**src/rtl/fpalu_pkg.sv**
```systemverilog
// Shared widths, unpack constants and types for the FPALU issue/collect stage.
//   fp16_unpack  : IEEE FP16 -> FP29i {sgn, exp[5:0], man_dn[21:0]}
//   fp16_special : FP16 operand is Inf/NaN
package fpalu_pkg;

    localparam int unsigned FP16_SGN_W = 1;
    localparam int unsigned FP16_EXP_W = 5;
    localparam int unsigned FP16_MAN_W = 10;
    localparam int unsigned FP16_W     = FP16_SGN_W + FP16_EXP_W + FP16_MAN_W;

    localparam int unsigned UNI_SGN_W  = 1;
    localparam int unsigned UNI_EXP_W  = 6;
    localparam int unsigned UNI_MAN_W  = 22;
    localparam int unsigned UNI_W      = UNI_SGN_W + UNI_EXP_W + UNI_MAN_W;

    localparam int unsigned FP16_BIAS  = 15;
    localparam int unsigned UNI_BIAS   = 31;

    localparam int unsigned UNPACK_REBIAS = UNI_BIAS - FP16_BIAS;  // 16
    localparam int unsigned DENORM_EXP    = UNPACK_REBIAS + 1;     // 17
    localparam int unsigned INF_EXP       = 31 + UNPACK_REBIAS;    // 47

    // Zero padding below the FP16 mantissa inside man_dn.
    localparam int unsigned MAN_PAD_W = UNI_MAN_W - 1 - FP16_MAN_W;

    localparam int unsigned ALU_LAT_DEF = 4;

    typedef struct packed {
        logic                 sgn;
        logic [UNI_EXP_W-1:0] exp;
        logic [UNI_MAN_W-1:0] man_dn;
    } uni_t;

    // Input-queue payload (tag travels alongside, its width is a parameter).
    typedef struct packed {
        logic op;
        logic exc;
        uni_t a;
        uni_t b;
    } iq_ops_t;

    // Result-queue payload (tag travels alongside).
    typedef struct packed {
        uni_t y;
        logic exc;
    } rq_data_t;

    function automatic logic fp16_special(input logic [FP16_W-1:0] h);
        return h[FP16_W-2 -: FP16_EXP_W] == {FP16_EXP_W{1'b1}};
    endfunction

    function automatic uni_t fp16_unpack(input logic [FP16_W-1:0] h);
        uni_t                  u;
        logic [FP16_EXP_W-1:0] e;
        logic [FP16_MAN_W-1:0] m;
        e = h[FP16_W-2 -: FP16_EXP_W];
        m = h[FP16_MAN_W-1:0];
        u.sgn = h[FP16_W-1];
        if (e == '0) begin
            u.exp    = UNI_EXP_W'(DENORM_EXP);
            u.man_dn = {1'b0, m, {MAN_PAD_W{1'b0}}};
        end else if (e == {FP16_EXP_W{1'b1}}) begin
            u.exp    = UNI_EXP_W'(INF_EXP);
            u.man_dn = {1'b1, m, {MAN_PAD_W{1'b0}}};
        end else begin
            u.exp    = UNI_EXP_W'(e) + UNI_EXP_W'(UNPACK_REBIAS);
            u.man_dn = {1'b1, m, {MAN_PAD_W{1'b0}}};
        end
        return u;
    endfunction

endpackage

```
**src/rtl/fpalu_issue_q_if.sv**
```systemverilog
// Request / FPALU / result signal bundle of fpalu_issue_q.
//   master : environment side (drives requests, FPALU result, res_ready)
//   slave  : fpalu_issue_q side
interface fpalu_issue_q_if
    import fpalu_pkg::*;
#(
    parameter int unsigned TAG_W = 4
);
    logic                  in_valid;
    logic                  in_ready;
    logic                  in_op;
    logic                  in_a_sel_uni;
    logic [FP16_W-1:0]     in_a_fp16;
    logic [UNI_W-1:0]      in_a_uni;
    logic                  in_b_sel_uni;
    logic [FP16_W-1:0]     in_b_fp16;
    logic [UNI_W-1:0]      in_b_uni;
    logic [TAG_W-1:0]      in_tag;

    logic                  alu_a_sgn;
    logic [UNI_EXP_W-1:0]  alu_a_exp;
    logic [UNI_MAN_W-1:0]  alu_a_man_dn;
    logic                  alu_b_sgn;
    logic [UNI_EXP_W-1:0]  alu_b_exp;
    logic [UNI_MAN_W-1:0]  alu_b_man_dn;
    logic                  alu_add_muln;
    logic                  alu_y_sgn;
    logic [UNI_EXP_W-1:0]  alu_y_exp;
    logic [UNI_MAN_W-1:0]  alu_y_man_dn;

    logic                  res_valid;
    logic                  res_ready;
    logic [UNI_W-1:0]      res_uni;
    logic [TAG_W-1:0]      res_tag;
    logic                  res_exc;

    modport master (
        output in_valid, in_op, in_a_sel_uni, in_a_fp16, in_a_uni,
               in_b_sel_uni, in_b_fp16, in_b_uni, in_tag,
               alu_y_sgn, alu_y_exp, alu_y_man_dn, res_ready,
        input  in_ready, alu_a_sgn, alu_a_exp, alu_a_man_dn,
               alu_b_sgn, alu_b_exp, alu_b_man_dn, alu_add_muln,
               res_valid, res_uni, res_tag, res_exc
    );

    modport slave (
        input  in_valid, in_op, in_a_sel_uni, in_a_fp16, in_a_uni,
               in_b_sel_uni, in_b_fp16, in_b_uni, in_tag,
               alu_y_sgn, alu_y_exp, alu_y_man_dn, res_ready,
        output in_ready, alu_a_sgn, alu_a_exp, alu_a_man_dn,
               alu_b_sgn, alu_b_exp, alu_b_man_dn, alu_add_muln,
               res_valid, res_uni, res_tag, res_exc
    );

endinterface

```
**src/rtl/fpq_fifo.sv**
```systemverilog
// Synchronous FIFO, power-of-2 depth, registered head, occupancy count.
//   wr_en/wr_data : push (ignored when full unless popping the same cycle)
//   rd_en/rd_data : pop (ignored when empty); rd_data is the current head
//   count         : registered occupancy
module fpq_fifo #(
    parameter int unsigned DEPTH = 4,
    parameter int unsigned W     = 8
) (
    input  logic                         clk,
    input  logic                         rst_n,
    input  logic                         wr_en,
    input  logic [W-1:0]                 wr_data,
    input  logic                         rd_en,
    output logic [W-1:0]                 rd_data,
    output logic [$clog2(DEPTH+1)-1:0]   count
);

    localparam int unsigned PTR_W = (DEPTH > 1) ? $clog2(DEPTH) : 1;
    localparam int unsigned CNT_W = $clog2(DEPTH + 1);

    logic [W-1:0]     mem [DEPTH];
    logic [PTR_W-1:0] wr_ptr;
    logic [PTR_W-1:0] rd_ptr;
    logic             full;
    logic             do_wr;
    logic             do_rd;

    assign full  = (count == CNT_W'(DEPTH));
    assign do_rd = rd_en && (count != '0);
    assign do_wr = wr_en && (!full || do_rd);

    // Pointers wrap naturally because DEPTH is a power of 2.
    always_ff @(posedge clk or negedge rst_n) begin
        if (!rst_n) begin
            wr_ptr <= '0;
            rd_ptr <= '0;
            count  <= '0;
        end else begin
            if (do_wr) wr_ptr <= wr_ptr + PTR_W'(1);
            if (do_rd) rd_ptr <= rd_ptr + PTR_W'(1);
            count <= count + CNT_W'(do_wr) - CNT_W'(do_rd);
        end
    end

    // Storage: contents are don't-care while unoccupied, so no reset.
    always_ff @(posedge clk) begin
        if (do_wr) mem[wr_ptr] <= wr_data;
    end

    assign rd_data = mem[rd_ptr];

endmodule

```
**src/rtl/fpalu_issue_q.sv**
```systemverilog
// Operand issue and result collection around the fixed-latency FPALU.
//   clk, rst_n : clock, async active-low reset
//   bus.in_*   : request handshake with FP16/FP29i operands and user tag
//   bus.alu_*  : operands/mode to the FPALU and its result (ALU_LAT later)
//   bus.res_*  : result queue head with valid/ready handshake
module fpalu_issue_q
    import fpalu_pkg::*;
#(
    parameter int unsigned IQ_DEPTH = 4,
    parameter int unsigned RQ_DEPTH = 8,
    parameter int unsigned ALU_LAT  = ALU_LAT_DEF,
    parameter int unsigned TAG_W    = 4
) (
    input  logic           clk,
    input  logic           rst_n,
    fpalu_issue_q_if.slave bus
);

    localparam int unsigned IQ_CNT_W = $clog2(IQ_DEPTH + 1);
    localparam int unsigned RQ_CNT_W = $clog2(RQ_DEPTH + 1);
    localparam int unsigned CRED_W   = RQ_CNT_W + 1;
    localparam int unsigned IQ_W     = $bits(iq_ops_t) + TAG_W;
    localparam int unsigned RQ_W     = $bits(rq_data_t) + TAG_W;

    // Operand unpack ahead of the input queue.
    iq_ops_t enq_ops;
    always_comb begin
        enq_ops.op  = bus.in_op;
        enq_ops.a   = bus.in_a_sel_uni ? uni_t'(bus.in_a_uni) : fp16_unpack(bus.in_a_fp16);
        enq_ops.b   = bus.in_b_sel_uni ? uni_t'(bus.in_b_uni) : fp16_unpack(bus.in_b_fp16);
        enq_ops.exc = (!bus.in_a_sel_uni && fp16_special(bus.in_a_fp16))
                   || (!bus.in_b_sel_uni && fp16_special(bus.in_b_fp16));
    end

    // Input queue.
    logic [IQ_CNT_W-1:0] iq_count;
    logic [IQ_W-1:0]     iq_head;
    iq_ops_t             head_ops;
    logic [TAG_W-1:0]    head_tag;
    logic                iq_push;
    logic                issue;

    assign bus.in_ready = (iq_count < IQ_CNT_W'(IQ_DEPTH));
    assign iq_push      = bus.in_valid && bus.in_ready;

    fpq_fifo #(.DEPTH(IQ_DEPTH), .W(IQ_W)) u_iq (
        .clk     (clk),
        .rst_n   (rst_n),
        .wr_en   (iq_push),
        .wr_data ({bus.in_tag, enq_ops}),
        .rd_en   (issue),
        .rd_data (iq_head),
        .count   (iq_count)
    );

    assign {head_tag, head_ops} = iq_head;

    // Credit check: every in-flight op already owns a result-queue slot.
    logic [RQ_CNT_W-1:0] inflight_cnt;
    logic [RQ_CNT_W-1:0] rq_count;
    logic [CRED_W-1:0]   credit_used;

    assign credit_used = CRED_W'(inflight_cnt) + CRED_W'(rq_count);
    assign issue       = (iq_count != '0) && (credit_used < CRED_W'(RQ_DEPTH));

    // FPALU drive: head entry while issuing, idle encoding otherwise.
    always_comb begin
        bus.alu_a_sgn    = 1'b0;
        bus.alu_a_exp    = '0;
        bus.alu_a_man_dn = '0;
        bus.alu_b_sgn    = 1'b0;
        bus.alu_b_exp    = '0;
        bus.alu_b_man_dn = '0;
        bus.alu_add_muln = 1'b1;
        if (issue) begin
            bus.alu_a_sgn    = head_ops.a.sgn;
            bus.alu_a_exp    = head_ops.a.exp;
            bus.alu_a_man_dn = head_ops.a.man_dn;
            bus.alu_b_sgn    = head_ops.b.sgn;
            bus.alu_b_exp    = head_ops.b.exp;
            bus.alu_b_man_dn = head_ops.b.man_dn;
            bus.alu_add_muln = head_ops.op;
        end
    end

    // Shadow pipe mirroring the FPALU latency.
    logic [ALU_LAT-1:0]            sh_vld;
    logic [ALU_LAT-1:0]            sh_exc;
    logic [ALU_LAT-1:0][TAG_W-1:0] sh_tag;
    logic                          retire;

    assign retire = sh_vld[ALU_LAT-1];

    always_ff @(posedge clk or negedge rst_n) begin
        if (!rst_n) begin
            sh_vld       <= '0;
            sh_exc       <= '0;
            sh_tag       <= '0;
            inflight_cnt <= '0;
        end else begin
            sh_vld[0] <= issue;
            sh_exc[0] <= head_ops.exc;
            sh_tag[0] <= head_tag;
            for (int unsigned i = 1; i < ALU_LAT; i++) begin
                sh_vld[i] <= sh_vld[i-1];
                sh_exc[i] <= sh_exc[i-1];
                sh_tag[i] <= sh_tag[i-1];
            end
            inflight_cnt <= inflight_cnt + RQ_CNT_W'(issue) - RQ_CNT_W'(retire);
        end
    end

    // Result queue.
    rq_data_t         rq_wr;
    rq_data_t         rq_head;
    logic [TAG_W-1:0] rq_head_tag;
    logic [RQ_W-1:0]  rq_rd;
    logic             rq_pop;

    always_comb begin
        rq_wr.y.sgn    = bus.alu_y_sgn;
        rq_wr.y.exp    = bus.alu_y_exp;
        rq_wr.y.man_dn = bus.alu_y_man_dn;
        rq_wr.exc      = sh_exc[ALU_LAT-1];
    end

    assign bus.res_valid = (rq_count != '0);
    assign rq_pop        = bus.res_valid && bus.res_ready;

    fpq_fifo #(.DEPTH(RQ_DEPTH), .W(RQ_W)) u_rq (
        .clk     (clk),
        .rst_n   (rst_n),
        .wr_en   (retire),
        .wr_data ({sh_tag[ALU_LAT-1], rq_wr}),
        .rd_en   (rq_pop),
        .rd_data (rq_rd),
        .count   (rq_count)
    );

    assign {rq_head_tag, rq_head} = rq_rd;

    // Result outputs read as zero while the queue is empty.
    always_comb begin
        bus.res_uni = '0;
        bus.res_tag = '0;
        bus.res_exc = 1'b0;
        if (bus.res_valid) begin
            bus.res_uni = rq_head.y;
            bus.res_tag = rq_head_tag;
            bus.res_exc = rq_head.exc;
        end
    end

endmodule
```
**src/flat_wrapper.sv**
```systemverilog
// flat-port wrapper written by rule: the top's interface ports become plain ports
module fpalu_issue_q_flat import fpalu_pkg::*;
#(
    parameter int unsigned IQ_DEPTH = 4,
    parameter int unsigned RQ_DEPTH = 8,
    parameter int unsigned ALU_LAT  = ALU_LAT_DEF,
    parameter int unsigned TAG_W    = 4
)
  (clk, rst_n, bus_in_valid, bus_in_op, bus_in_a_sel_uni, bus_in_a_fp16, bus_in_a_uni, bus_in_b_sel_uni, bus_in_b_fp16, bus_in_b_uni, bus_in_tag, bus_alu_y_sgn, bus_alu_y_exp, bus_alu_y_man_dn, bus_res_ready, bus_in_ready, bus_alu_a_sgn, bus_alu_a_exp, bus_alu_a_man_dn, bus_alu_b_sgn, bus_alu_b_exp, bus_alu_b_man_dn, bus_alu_add_muln, bus_res_valid, bus_res_uni, bus_res_tag, bus_res_exc);
  fpalu_issue_q_if #(.TAG_W(TAG_W)) bus_i ();
  input  logic clk;
  input  logic rst_n;
  input wire logic [$bits(bus_i.in_valid)-1:0] bus_in_valid;
  input wire logic [$bits(bus_i.in_op)-1:0] bus_in_op;
  input wire logic [$bits(bus_i.in_a_sel_uni)-1:0] bus_in_a_sel_uni;
  input wire logic [$bits(bus_i.in_a_fp16)-1:0] bus_in_a_fp16;
  input wire logic [$bits(bus_i.in_a_uni)-1:0] bus_in_a_uni;
  input wire logic [$bits(bus_i.in_b_sel_uni)-1:0] bus_in_b_sel_uni;
  input wire logic [$bits(bus_i.in_b_fp16)-1:0] bus_in_b_fp16;
  input wire logic [$bits(bus_i.in_b_uni)-1:0] bus_in_b_uni;
  input wire logic [$bits(bus_i.in_tag)-1:0] bus_in_tag;
  input wire logic [$bits(bus_i.alu_y_sgn)-1:0] bus_alu_y_sgn;
  input wire logic [$bits(bus_i.alu_y_exp)-1:0] bus_alu_y_exp;
  input wire logic [$bits(bus_i.alu_y_man_dn)-1:0] bus_alu_y_man_dn;
  input wire logic [$bits(bus_i.res_ready)-1:0] bus_res_ready;
  output wire logic [$bits(bus_i.in_ready)-1:0] bus_in_ready;
  output wire logic [$bits(bus_i.alu_a_sgn)-1:0] bus_alu_a_sgn;
  output wire logic [$bits(bus_i.alu_a_exp)-1:0] bus_alu_a_exp;
  output wire logic [$bits(bus_i.alu_a_man_dn)-1:0] bus_alu_a_man_dn;
  output wire logic [$bits(bus_i.alu_b_sgn)-1:0] bus_alu_b_sgn;
  output wire logic [$bits(bus_i.alu_b_exp)-1:0] bus_alu_b_exp;
  output wire logic [$bits(bus_i.alu_b_man_dn)-1:0] bus_alu_b_man_dn;
  output wire logic [$bits(bus_i.alu_add_muln)-1:0] bus_alu_add_muln;
  output wire logic [$bits(bus_i.res_valid)-1:0] bus_res_valid;
  output wire logic [$bits(bus_i.res_uni)-1:0] bus_res_uni;
  output wire logic [$bits(bus_i.res_tag)-1:0] bus_res_tag;
  output wire logic [$bits(bus_i.res_exc)-1:0] bus_res_exc;
  assign bus_i.in_valid = bus_in_valid;
  assign bus_i.in_op = bus_in_op;
  assign bus_i.in_a_sel_uni = bus_in_a_sel_uni;
  assign bus_i.in_a_fp16 = bus_in_a_fp16;
  assign bus_i.in_a_uni = bus_in_a_uni;
  assign bus_i.in_b_sel_uni = bus_in_b_sel_uni;
  assign bus_i.in_b_fp16 = bus_in_b_fp16;
  assign bus_i.in_b_uni = bus_in_b_uni;
  assign bus_i.in_tag = bus_in_tag;
  assign bus_i.alu_y_sgn = bus_alu_y_sgn;
  assign bus_i.alu_y_exp = bus_alu_y_exp;
  assign bus_i.alu_y_man_dn = bus_alu_y_man_dn;
  assign bus_i.res_ready = bus_res_ready;
  assign bus_in_ready = bus_i.in_ready;
  assign bus_alu_a_sgn = bus_i.alu_a_sgn;
  assign bus_alu_a_exp = bus_i.alu_a_exp;
  assign bus_alu_a_man_dn = bus_i.alu_a_man_dn;
  assign bus_alu_b_sgn = bus_i.alu_b_sgn;
  assign bus_alu_b_exp = bus_i.alu_b_exp;
  assign bus_alu_b_man_dn = bus_i.alu_b_man_dn;
  assign bus_alu_add_muln = bus_i.alu_add_muln;
  assign bus_res_valid = bus_i.res_valid;
  assign bus_res_uni = bus_i.res_uni;
  assign bus_res_tag = bus_i.res_tag;
  assign bus_res_exc = bus_i.res_exc;
  fpalu_issue_q #(.IQ_DEPTH(IQ_DEPTH), .RQ_DEPTH(RQ_DEPTH), .ALU_LAT(ALU_LAT), .TAG_W(TAG_W)) u_core (.clk(clk), .rst_n(rst_n), .bus(bus_i));
endmodule
```
**config.mk**
```make
export PLATFORM = asap7
export DESIGN_NAME = fpalu_issue_q_flat
export DESIGN_NICKNAME = d
export VERILOG_FILES = /design/src/rtl/fpalu_pkg.sv /design/src/rtl/fpalu_issue_q_if.sv /design/src/rtl/fpq_fifo.sv /design/src/rtl/fpalu_issue_q.sv /design/src/flat_wrapper.sv
export SDC_FILE = /design/constraint.sdc
export NUM_CORES = 1
export LEC_CHECK = 0
export CORE_MARGIN = 1.5
export CORE_UTILIZATION = 47
export CORNER = BC
export DETAILED_ROUTE_END_ITERATION = 7
export DONT_BUFFER_PORTS = 1
export HOLD_SLACK_MARGIN = 10.0
export MAX_ROUTING_LAYER = M5
export PLACE_DENSITY = 0.68
export SETUP_SLACK_MARGIN = 2.0
export SLEW_MARGIN = 25
export SYNTH_ARGS = -nofsm -noshare
export SYNTH_HDL_FRONTEND = slang
export SYNTH_SLANG_ARGS = --single-unit
```
**constraint.sdc**
```tcl
# times in ps, capacitances in fF
create_clock -name clk -period 230 [get_ports clk]
set_input_delay 46 -clock clk [delete_from_list [all_inputs] [get_ports clk]]
set_output_delay 46 -clock clk [all_outputs]
set_load 0.5 [all_outputs]
```
Yosys cells after proc, flatten, opt, wreduce, memory -nomap -nowiden:

Memories as Yosys holds them, arrays and structs flattened.
Cells that the tools add are included.

* add/subtract/negate cells: 13
* multipliers: 0
* div/mod/pow operators: 0
* order comparisons: 2
* equality and inequality tests: 4
* shifts and indexed selects: 0
* muxes and demuxes: 20
* bitwise logic cells: 0
* reduce and logical (&&, ||, !) cells: 20

Operator list (count)
* $mux 28: 4
* $mux 29: 3
* $mux 22: 2
* $add 5x5->6 const B: 2
* $mux 6: 2
* $eq 5x5->1 const B: 2
* $logic_not 5->1: 2
* $logic_and 1x1->1: 9
* $add 4x1->4: 2
* $mux 1: 8
* $sub 4x1->4: 2
* $add 3x1->3 const B: 2
* $add 4x4->5: 1
* $lt 5x4->1 const B: 1
* $add 2x1->2 const B: 2
* $eq 4x4->1 const B: 1
* $logic_not 1->1: 4
* $mux 4: 1
* $reduce_bool 4->1: 1
* $add 3x1->3: 1
* $eq 3x3->1 const B: 1
* $logic_or 1x1->1: 3
* $lt 3x3->1 const B: 1
* $reduce_bool 3->1: 1
* $sub 3x1->3: 1

* register bits: 45
* latch bits: 0
* RAM bits: 528
* bits in read-only memories: 0
* input port bits: 130
* output and inout bits: 95
* memories kept: 2

Memories
* u_core.u_rq.mem: depth 8, width 34, rd ports 1, clocked after memory_dff 0, write ports 1, line fpq_fifo.sv:21 `logic [W-1:0] mem [DEPTH];`
* u_core.u_iq.mem: depth 4, width 64, rd ports 1, clocked after memory_dff 0, write ports 1, line fpq_fifo.sv:21

Depth between registers and ports, before layout:

Gate-level depths: netlist of the first run.

* word-level depth: 8
* depth in mapped cells: 9

Modules after synthesis:

Synthesis of the first run repeated with hierarchy kept, for this count alone.

* cell total of the unflattened synthesis: 3238
* area, all modules: 404.333 sq um

Modules (own cells, without submodules)
* fpq_fifo (u_core.u_rq): instances 1, cells each 1571, area each 195.853 sq um, sequential area each 83.106 sq um
* fpq_fifo (u_core.u_iq): instances 1, cells each 1370, area each 175.222 sq um, sequential area each 77.303 sq um
* fpalu_issue_q: instances 1, cells each 297, area each 33.257 sq um, sequential area each 10.614 sq um

Worst setup path before layout of the first run:

Ideal clock, no wire load.

* kind: register to output
* start point: register u_core.u_rq.rd_ptr[0]
* end point: output port bus_res_uni[19]
* data arrival time: 190.6 ps
* data required time: 184.0 ps
* setup slack: -6.6 ps
* cell stages (with the launch flop): 8
* path through: DFFASRHQNx1 BUFx2 BUFx2 BUFx2 NOR2x1 AO21x1 AO21x1 OA211x2

* longest elaborated chain between the ends: 2

RTL lines
* start, declared: line fpq_fifo.sv:23 `logic [PTR_W-1:0] rd_ptr;`
* start signal, assigned: line fpq_fifo.sv:40 `if (do_rd) rd_ptr <= rd_ptr + PTR_W'(1);`
* $mem_v2 8x34
* $mux 29: line fpalu_issue_q.sv:147 `if (bus.res_valid) begin`
* end, declared: line flat_wrapper.sv:35 `output wire logic [$bits(bus_i.res_uni)-1:0] bus_res_uni;`

Every way passes these cells.

Worst setup path in the final report of the first run:

* start point: register u_core.u_rq.rd_ptr[1]
* end point: output port bus_res_uni[12]

The elaborated chain is that of the path after synthesis.

==> out/results.tsv, run 1 <==
stage	metric	value	unit
routing	num_vias	30000	
placement	place_congestion	0.618	
clocking	cts_buffer_depth	3	
timing	drv_slew	0	
timing	fin_crit	312	ps
yosys	syn_area_per_cell	0.124	um2
timing	worst_clock_skew	12.3	ps
critical_path	path_buf_inv	2	
timing	hold_ws	10.1	ps
routing	drt_first_pass_iters	4	
timing	final-hold-violation-count	0	
die	start_util	47.6	%
min_path	hold_path_class	input port to async pin	
finish	ff_latch_area	171	um2
global_routing	grt_max_degree	54	
clocking	root_buffer	BUFx8	
global_routing	grt_pass1_wl	14500	um
finish	multi_input_area	187	um2
critical_path	crit_path_max_incr_delay	46	ps
pwr	power_frac_comb	50.1	%
critical_path	crit_slowest_cell	DFFASRHQNx1	
yosys	synthAdderAreaFrac	0.189	%
pwr	netSwitchingFraction	34.4	%
pwr	power_density	49300	nW/um2
critical_path	crit_arrival	266	ps
global_routing	grt_pass1_vias	27100	
routing	drc_errors	0	
clocking	clock-sinks	573	
yosys	synth_top_cell_by_area	DFFHQNx1	
yosys	synth_compound_area_share	26.4	%
routing	viasPerCell	7.65	
finish	nets	3761	
yosys	ys_async_sr_fraction	7.85	%
yosys	synthSimpleGateAreaFrac	20.0	%
yosys	yosys_warnings	1	
yosys	synth.top_cells.by_area	DFFHQNx1, AO21x1, OA211x2	
die	core_area	827	um2
finish	area_growth	17.1	%
finish	drive_above_1_share	36.4	%
yosys	syn_area	394	um2
routing	drtIter0Drc	762	
pwr	p_leak	0.294	uW
routing	routed-wl-m4	1090	um
placement	dp_slack	2.37	ps
critical_path	path_delay_family	compound AO/OA/AOI/OAI gates	
pwr	p_sw	7810	uW
clocking	cts_tree	built	
yosys	synth_comb_area_leader	compound AO/OA/AOI/OAI gates	
critical_path	cp-start-kind	register	
clocking	clk-insertion-delay-late	81	ps
die	die_x	31.9	um
die	dieArea	1020	um2
placement	dp_hpwl	5820	um
pwr	ir_drop	15.4	mV
finish	diodes	0	
timing	setup-violations-final	356	
global_routing	track_usage	13.9	%
die	fp.dieH	31.9	um
timing	timing.slew.headroom	56.1	%
yosys	synthCells	3183	
global_routing	grt-ovfl-total	0	
yosys	ys_seq_area_share	43.5	%
timing	clock.fmax	3200	MHz
finish	fillers	4026	
pwr	intPower	14900	uW
routing	detail-route-antenna-nets	0	
critical_path	cp.required	184	ps
timing	setup_tns	-8832	ps
pwr	seq_power_share	36.4	%
pwr	clockPowerShare	13.5	%
die	top_level_ports	225	
yosys	synthDominantCellAreaShare	39.1	%
placement	place_area	398	um2
critical_path	worst_path_most_repeated_cell	OA211x2	
run_status	status	finished with violations	
flow_run	drv_cap	0	
die	rows	106	
timing	tightestPinTransition	141	ps
timing	rsz0062_at_grt	true	
clocking	htree_num_levels	1	
finish	finalInstanceArea	461	um2
critical_path	critPathCaptureType	primary output	
yosys	ys_seq_elements	573	
routing	wire_per_inst	2.52	um
critical_path	path_cells	INVx1 -> BUFx3 -> OA211x2 -> OR3x1 -> OA211x2	
critical_path	cp_max_fo	18	
routing	routedLengthm2	3440	um
routing	wl_m3	5070	um
timing	timing.final.ws_setup	-82.3	ps
yosys	synth.distinct_cells	29	
clocking	path_clk_slew	15	ps
yosys	synth_xor_area_share	0.530	%
placement	port_buffers	0	
critical_path	setup.worst_path.class	register to primary output	
yosys	synthFlopType	DFFHQNx1	
timing	period_share	136	%
routing	wl	9860	um
clocking	numCtsBuffers	30	
run_status	violations	negative setup slack	
==> per-layer routing <==
layer / vias to the layer above / GRT usage (%) / share of wire (%)
M1: 11400 / - / -
M7: - / - / 0
M4: 232 / 2.91 / 11
M6: 0 / - / 0
M3: 1954 / 23.5 / 51
M5: 0 / 1.41 / 2.5
M2: 16400 / 23.5 / 35
==> worst reg2reg max path, stage by stage, from the launching register on <==
cell and delay [ps]:
DFFASRHQNx1 44, BUFx3 17, BUFx6f 13, BUFx6f 11
BUFx6f 11, AND3x4 20, AOI211x1 19, BUFx6f 22
BUFx3 20, NAND2x2 18, BUFx6f 21, AND2x2 16
==> power by group through the flow <==
stage | registers, uW | clock network, uW | logic (uW)
after global placement | 8420 | 0 | 9680
after floorplan | 8260 | 0 | 8750
after detailed placement | 8440 | 0 | 9790
final | 8290 | 3070 | 11400
after global routing | 8370 | 3180 | 11800
after CTS | 8290 | 3080 | 10800
==> final timing paths <==
| check | slack (ps) | start | endpoint | cells past startpoint |
|---|---|---|---|---|
| max in group asynchronous | 160 | rst_n | u_core.sh_tag[9]$_DFF_PN0_ | 4 |
| min in group clk | 11 | bus_in_b_fp16[9] | u_core.u_iq.mem[0][20]$_DFFE_PP_ | 4 |
| setup reg to reg | -18 | u_core.u_rq.count[2]$_DFF_PN0_ | u_core.u_rq.wr_ptr[2]$_DFFE_PN0P_ | 11 |
| hold reg to reg | 22 | u_core.sh_tag[7]$_DFF_PN0_ | u_core.sh_tag[11]$_DFF_PN0_ | 1 |
| hold / removal | 10 | rst_n | u_core.sh_tag[14]$_DFF_PN0_ | 3 |
| setup / recovery | -82 | u_core.u_rq.rd_ptr[1]$_DFFE_PN0P_ | bus_res_uni[12] | 5 |
==> registers in the layout, summed over array words and instances, names as in the netlist <==
name,cells
u_core.u_rq.count,4
u_core.u_rq.rd_ptr,3
u_core.u_iq.count,3
u_core.u_rq.mem,272
u_core.u_rq.wr_ptr,3
u_core.sh_vld,4
u_core.u_iq.rd_ptr,2
u_core.u_iq.wr_ptr,2
u_core.sh_exc,4
u_core.u_iq.mem,256
u_core.inflight_cnt,4
u_core.sh_tag,16
==> layout by cell type, fill, tap and decap left out, drive strengths merged, types with 9 or more instances in the layout <==
cell type  count
BUF          684
DFFHQN       528
AO21         470
INV          400
NAND2        334
AND3         282
OA211        260
OA21         206
AND2         111
AOI21         86
NOR2          75
OR3           50
DFFASRHQN     45
TIEHI         45
OR2           30
XNOR2         11
OR4            9
==> cell type report <==
type / count / area share [%]
Timing Repair Buffer: 637 / 13.3
Inverter: 394 / 3.74
Sequential cell: 573 / 37.1
Tap cell: 266 / 1.68
Clock inverter: 9 / 0.323
Clock buffer: 47 / 2.88
Multi-Input combinational cell: 1947 / 40.5
Tie cell: 45 / 0.427
==> metrics by stage <==
step | instances | total power [uW] | util, %
floorplan | 3227 | 17000 | -
global placement | 3354 | 18100 | 48.2
detailed placement | 3354 | 18200 | 48.2
CTS | 3853 | 22200 | 54.4
global route | 3918 | 23400 | 55.8
finish | 3918 | 22800 | 55.8
==> kinds of logic after synthesis <==
logic type,Yosys count
flops,573
other cells,1
xor+xnor,13
buf+inv,663
simple gates,897
fa+ha+maj,4
compound gates,1032
==> cell usage after synthesis, types with 2 or more instances <==
master / instances
AND2x2: 110
AND3x1: 282
AND4x1: 5
AO21x1: 470
AOI211x1: 3
AOI21x1: 86
AOI22x1: 2
BUFx2: 262
BUFx3: 7
DFFASRHQNx1: 45
DFFHQNx1: 528
FAx1: 3
INVx1: 394
NAND2x1: 334
NOR2x1: 75
OA211x2: 260
OA21x2: 206
OAI21x1: 3
OR2x2: 30
OR3x1: 50
OR4x1: 9
XNOR2x2: 11
XOR2x2: 2
==> repair_timing <==
item,CTS,global route
hold endpoints to repair,544,0
gates cloned,13,33
setup buffers,27,37
resized for setup,67,127
pin swaps,13,49
hold buffers,404,0
setup endpoints to repair,96,362
Power figures use the tool's default switching activity.
==> run 2, diff against run 1 <==
--- a/config.mk
+++ b/config.mk
@@ -5,6 +5,7 @@
 export SDC_FILE = /design/constraint.sdc
 export NUM_CORES = 1
 export LEC_CHECK = 0
+export ABC_AREA = 1
 export CORE_MARGIN = 1.5
 export CORE_UTILIZATION = 47
 export CORNER = BC
==> constraint.sdc (replaced) <==
# times in ps, capacitances in fF
create_clock -name clk -period 230 [get_ports clk]
set_input_delay 0 -clock clk [delete_from_list [all_inputs] [get_ports clk]]
set_output_delay 0 -clock clk [all_outputs]
set_load 0.5 [all_outputs]
==> out/results.tsv, run 2 <==
stage	metric	value	unit	change
run_status	status	finished with violations		
run_status	violations	negative setup slack		
timing	tightestPinTransition	234	ps	+93.5 ps
routing	drt_first_pass_iters	8		+4
critical_path	startpoint	u_core.u_rq.rd_ptr[0]$_DFFE_PN0P_		
critical_path	r2r_setup_slack	-14	ps	+5 ps
routing	drtIter0Drc	723		-5.1%
yosys	synth.top_cells.by_area	DFFHQNx1, AO21x1, OA21x2		
finish	reg_top3	u_core.u_rq.mem (272), u_core.u_iq.mem (256), u_core.sh_tag (16)		
routing	num_vias	30700		+2.5%
placement	port_buffers	0		unchanged
clocking	htree_num_levels	1		unchanged
pwr	ir_drop	13.8	mV	-10%
finish	finalInstanceArea	491	um2	+6.5%
min_path	hold-path-cell-count	10		
yosys	synthDominantCellAreaShare	40.0	%	+0.84 points
placement	place_area	385	um2	-3.4%
finish	drive_above_1_share	40.7	%	+4.2 points
min_path	hp-start	bus_in_a_uni[18]		
routing	wl	10600	um	+7.3%
yosys	ys_seq_area_share	44.4	%	+0.93 points
finish	diodes	0		unchanged
pwr	power_density	45200	nW/um2	-8.4%
clocking	cts_buffer_depth	3		unchanged
timing	timing.slew.headroom	26.9	%	-29 points
critical_path	crit_arrival	288	ps	+21 ps
routing	viasPerCell	7.41		-3.2%
clocking	root_buffer	BUFx8		
critical_path	setup.worst_path.class	register to primary output		
pwr	power.total	22200	uW	-2.4%
timing	timing.final.ws_setup	-57.7	ps	+24.6 ps
finish	nets	3993		+6.2%
yosys	synthFlopType	DFFHQNx1		
die	core_area	811	um2	-1.9%
yosys	synthMostInstantiatedCell	AO21x1		
finish	layout_commonest_cell	BUFx2		
timing	setup_tns	-2662	ps	+6170 ps
global_routing	grt_pass1_vias	27100		-0.30%
critical_path	cp_max_fo	68		+50
timing	worst_clock_skew	9.20	ps	-3.09 ps
yosys	ys_seq_elements	573		unchanged
flow_run	drv_cap	0		unchanged
die	die_x	31.6	um	-0.95%
global_routing	track_usage	14.2	%	+0.32 points
finish	area_growth	27.5	%	
yosys	syn_area	385	um2	-2.1%
yosys	synth.distinct_cells	37		+28%
timing	period_share	125	%	-11 points
yosys	synth.top_cells.by_count	AO21x1, DFFHQNx1, INVx1		
yosys	synth_top_cell_by_area	DFFHQNx1		
global_routing	grt_pass1_wl	14300	um	-1.1%
clocking	clock-sinks	573		unchanged
critical_path	r2r_start	u_core.u_rq.count[2]$_DFF_PN0_		
critical_path	cp.required	230	ps	+46 ps
timing	final-hold-violation-count	0		unchanged
routing	detail-route-antenna-nets	0		unchanged
timing	drv_slew	0		unchanged
timing	fin_crit	288	ps	-24.6 ps
finish	regMostFlops	u_core.u_rq.mem		
placement	dp_hpwl	5160	um	-11%
die	start_util	47.5	%	-0.11 points
finish	final_core_utilization	60.5	%	+4.8 points
global_routing	grt_max_degree	79		+46%
die	dieArea	1000	um2	-1.9%
critical_path	timing.rr.end	u_core.u_rq.mem[4][30]$_DFFE_PP_		
timing	clock.fmax	3480	MHz	+8.6%
yosys	yosys_warnings	1		unchanged
placement	place_congestion	0.594		-3.8%
routing	wl_m3	5570	um	+9.9%
placement	dp_slack	0.145	ps	-2.22 ps
routing	routed-wl-m4	1260	um	+15%
die	rows	105		-0.94%
clocking	numCtsBuffers	30		unchanged
finish	largest_reg_flops	272		unchanged
timing	setup-violations-final	245		-31%
clocking	clk-insertion-delay-late	80	ps	about the same
pwr	p_leak	0.313	uW	+6.4%
critical_path	reg2reg_depth	11		unchanged
yosys	synthCells	3008		-5.5%
min_path	hold_path_class	input port to register		
min_path	hold_end	u_core.u_iq.mem[0][47]$_DFFE_PP_		
die	top_level_ports	225		unchanged
routing	wire_per_inst	2.55	um	+1.4%
timing	rsz0062_at_grt	true		
critical_path	critPathCaptureType	primary output		
routing	drc_errors	0		unchanged
finish	final_cell_mix	BUFx2, AO21x1, DFFHQNx1		
die	fp.dieH	31.6	um	-0.95%
yosys	syn_area_per_cell	0.128	um2	+3.6%
clocking	cts_tree	built		
critical_path	cp-start-kind	register		
clocking	path_clk_slew	16	ps	about the same
global_routing	grt-ovfl-total	0		unchanged
routing	routedLengthm2	3440	um	about the same
yosys	ys_async_sr_fraction	7.85	%	unchanged
-- run 2: logic make-up (layout without fill, tap and decap cells) --
| family | after synthesis | in the layout | synth area share (%) |
|---|---|---|---|
| AO/OA/AOI/OAI | 1145 | 1145 | 30.5 |
| XOR/XNOR | 18 | 18 | 0.749 |
| adder cells (fa/ha/maj) | 4 | 4 | 0.193 |
| buffers and inverters | 638 | 1470 | 9.60 |
| flip-flops | 573 | 573 | 44.4 |
| other | 1 | 45 | 0.0114 |
| AND/OR/NAND/NOR | 629 | 629 | 14.5 |
-- run 2: final cells by class --
type                            instances  area (um2)
Timing Repair inverter                  2       0.233
Timing Repair Buffer                 1018        96.0
Multi-Input combinational cell       1796         182
Tap cell                              263        7.67
Inverter                              394        17.5
Tie cell                               45        1.97
Clock inverter                          8        1.02
Clock buffer                           48        13.4
Fill cell                            3498         320
Sequential cell                       573         171
-- run 2: power breakdown --
| group | leakage, uW | switching [uW] | internal [uW] |
|---|---|---|---|
| registers | 0.0852 | 1160 | 7180 |
| logic | 0.213 | 5100 | 5680 |
| clock network | 0.0140 | 1400 | 1690 |
| total | 0.313 | 7660 | 14500 |
-- run 2: worst max-delay path by stage --
| stage | end | slack [ps] | cells past startpoint |
|---|---|---|---|
| CTS | bus_res_uni[13] | -24 | 6 |
| global route | bus_res_uni[9] | -55 | 5 |
| floorplan | u_core.u_iq.count[2]$_DFF_PN0_ | 2 | 10 |
| global placement | u_core.u_rq.mem[5][19]$_DFFE_PP_ | 4 | 7 |
| finish | bus_res_uni[9] | -58 | 5 |
| detailed placement | u_core.u_rq.mem[7][30]$_DFFE_PP_ | 0.1 | 7 |
-- run 2: per-stage QoR --
| step | hold slack (ps) | cells |
|---|---|---|
| after floorplan | -16.9 | 3052 |
| after global placement | -9.05 | 3150 |
| after detailed placement | -9.02 | 3150 |
| after CTS | -56.5 | 3911 |
| after global routing | 11.1 | 4147 |
| final | 13.3 | 4147 |
-- run 2: layer usage --
layer	up-vias	part of all wire [%]	GRT usage (%)
M5	0	2.9	1.67
M3	2231	53	24.3
M2	16700	33	23.7
M7	-	0	-
M1	11500	-	-
M4	253	12	2.87
M6	0	0	-
-- run 2: worst max-delay path, stage by stage (launching register included) --
cell and delay, ps:
DFFASRHQNx1 49, INVx2 12, BUFx8 28, AO21x1 35
OA211x2 28, NOR2x1 12
-- run 2: timing repair --
action / CTS / global route
hold buffers: 656 / 146
resized for setup: 111 / 253
cloned: 23 / 44
pin swaps: 27 / 33
setup buffers: 26 / 45
endpoints found under the setup margin: 131 / 296
endpoints found under the hold margin: 588 / 118
==> run 3, diff against run 2 <==
--- a/config.mk
+++ b/config.mk
@@ -7,13 +7,14 @@
 export LEC_CHECK = 0
 export ABC_AREA = 1
 export CORE_MARGIN = 1.5
-export CORE_UTILIZATION = 47
+export CORE_UTILIZATION = 57
 export CORNER = BC
 export DETAILED_ROUTE_END_ITERATION = 7
 export DONT_BUFFER_PORTS = 1
+export GPL_TIMING_DRIVEN = 0
 export HOLD_SLACK_MARGIN = 10.0
 export MAX_ROUTING_LAYER = M5
-export PLACE_DENSITY = 0.68
+export PLACE_DENSITY = 0.79
 export SETUP_SLACK_MARGIN = 2.0
 export SLEW_MARGIN = 25
 export SYNTH_ARGS = -nofsm -noshare
==> out/results.tsv, run 3 (synthesis gave the netlist of run 2 again) <==
stage	metric	value	unit	change
run_status	status	finished with violations		
run_status	violations	negative setup slack		
pwr	power.total	22200	uW	-0.23%
timing	tightestPinTransition	140	ps	-93.6 ps
pwr	power_density	44800	nW/um2	-0.97%
placement	place_congestion	0.685		+15%
placement	port_buffers	0		unchanged
finish	diodes	0		unchanged
routing	drt_first_pass_iters	6		-2
timing	timing.slew.headroom	56.1	%	+29 points
routing	drc_errors	0		unchanged
timing	clock.fmax	3930	MHz	+13%
timing	setup-violations-final	340		+39%
routing	num_vias	32900		+7.0%
die	core_area	666	um2	-18%
finish	nets	4070		+1.9%
critical_path	crit_arrival	254	ps	-33 ps
finish	area_growth	28.4	%	
routing	drtIter0Drc	674		-6.8%
timing	setup_tns	-3821	ps	-1159 ps
timing	period_share	111	%	-15 points
timing	timing.final.ws_setup	-24.3	ps	+33.4 ps
finish	regMostFlops	u_core.u_rq.mem		
pwr	ir_drop	16.1	mV	+17%
die	start_util	57.8	%	+10 points
clocking	htree_num_levels	1		unchanged
timing	drv_slew	0		unchanged
global_routing	track_usage	20.0	%	+5.8 points
timing	hold_ws	9.62	ps	-3.70 ps
critical_path	cp.required	230	ps	about the same
critical_path	critPathCaptureType	primary output		
global_routing	grt-ovfl-total	0		unchanged
die	die_x	29.0	um	-8.3%
finish	finalInstanceArea	495	um2	+0.75%
critical_path	setup.worst_path.class	register to primary output		
timing	final-hold-violation-count	0		unchanged
timing	fin_crit	254	ps	-33.4 ps
die	dieArea	841	um2	-16%
clocking	cts_buffer_depth	3		unchanged
finish	layout_commonest_cell	BUFx2		
finish	reg_top3	u_core.u_rq.mem (272), u_core.u_iq.mem (256), u_core.sh_tag (16)		
routing	wl_m3	6460	um	+16%
routing	wl	12100	um	+14%
finish	largest_reg_flops	272		unchanged
clocking	numCtsBuffers	29		-3.3%
die	rows	95		-9.5%
die	top_level_ports	225		unchanged
finish	final_cell_mix	BUFx2, AO21x1, DFFHQNx1		
clocking	clk-insertion-delay-late	81	ps	about the same
critical_path	cp_max_fo	10		-85%
min_path	hold_path_class	input port to async pin		
clocking	clock-sinks	573		unchanged
placement	place_area	394	um2	+2.5%
clocking	path_clk_slew	16	ps	about the same
global_routing	grt_pass1_wl	16300	um	+14%
routing	routedLengthm2	3400	um	-1.3%
clocking	cts_tree	built		
routing	routed-wl-m4	1600	um	+26%
finish	drive_above_1_share	42.7	%	+2.0 points
global_routing	grt_max_degree	39		-51%
flow_run	drv_cap	0		unchanged
routing	viasPerCell	7.83		+5.7%
placement	dp_hpwl	7020	um	+36%
die	fp.dieH	29.0	um	-8.3%
global_routing	grt_pass1_vias	29000		+7.0%
pwr	p_leak	0.320	uW	+2.3%
clocking	root_buffer	BUFx8		
finish	fillers	2434		-30%
timing	worst_clock_skew	10.3	ps	+1.11 ps
critical_path	cp-start-kind	register		
routing	detail-route-antenna-nets	0		unchanged
routing	wire_per_inst	2.87	um	+13%
timing	rsz0062_at_grt	true		
-- run 3: what timing repair did --
| item | CTS | global route |
|---|---|---|
| pin swaps | 35 | 53 |
| resized for setup | 280 | 230 |
| hold endpoints to repair | 551 | 44 |
| hold buffers | 684 | 71 |
| gates cloned | 16 | 20 |
| setup buffers | 49 | 17 |
| setup endpoints to repair | 332 | 377 |
-- run 3: area by class of cell --
cell class	count	area [um2]	share of cell area [%]
clock buffer	45	11.4	2.30
inverter	394	17.6	3.55
timing repair buffer	854	71.1	14.4
multi-input combinational	1796	185	37.3
tap	238	6.94	1.40
tie	45	1.97	0.398
sequential	573	171	34.6
timing repair inverter	1	0.102	0.0206
clock inverter	9	1.08	0.218
buffer	243	29.0	5.85
-- run 3: worst max-delay path, cell delays in order, from the launching register on --
cell and delay, ps:
DFFASRHQNx1 44, BUFx6f 19, INVx5 8, NOR2x2 16, BUFx6f 21, BUFx6f 19, AOI221x1 19, AOI221x1 19
-- run 3: per-layer routing --
layer / share of wire (%) / track usage, % / up-vias
M1: - / - / 11600
M5: 5.0 / 3.78 / 0
M3: 54 / 35.0 / 3225
M4: 13 / 3.94 / 454
M2: 28 / 31.4 / 17500
M7: 0 / - / -
M6: 0 / - / 0
-- run 3: worst paths after layout --
path / from / end / slack (ps) / cells past startpoint
setup reg to reg: u_core.u_rq.count[3]$_DFF_PN0_ / u_core.u_rq.mem[3][21]$_DFFE_PP_ / -24 / 10
max in group asynchronous: rst_n / u_core.sh_tag[14]$_DFF_PN0_ / 152 / 8
hold / removal: rst_n / u_core.inflight_cnt[2]$_DFF_PN0_ / 10 / 7
hold reg to reg: u_core.sh_exc[2]$_DFF_PN0_ / u_core.sh_exc[3]$_DFF_PN0_ / 24 / 1
setup / recovery: u_core.u_rq.rd_ptr[0]$_DFFE_PN0P_ / bus_res_uni[15] / -24 / 7
min in group clk: bus_in_valid / u_core.u_iq.wr_ptr[0]$_DFFE_PN0P_ / 12 / 7
-- run 3: through the flow --
step,setup slack (ps),util (%),std cells
CTS,-19.5,71.2,4093
detailed placement,-18.1,59.2,3290
global placement,-16.2,59.2,3290
global route,-25.8,74.3,4198
finish,-24.3,74.3,4198
floorplan,2.39,-,3052
-- run 3: where the power goes --
group          total, uW  switching (uW)  internal (uW)
sequential          8400            1210           7180
clock               2790            1380           1420
combinational      11000            5380           5590
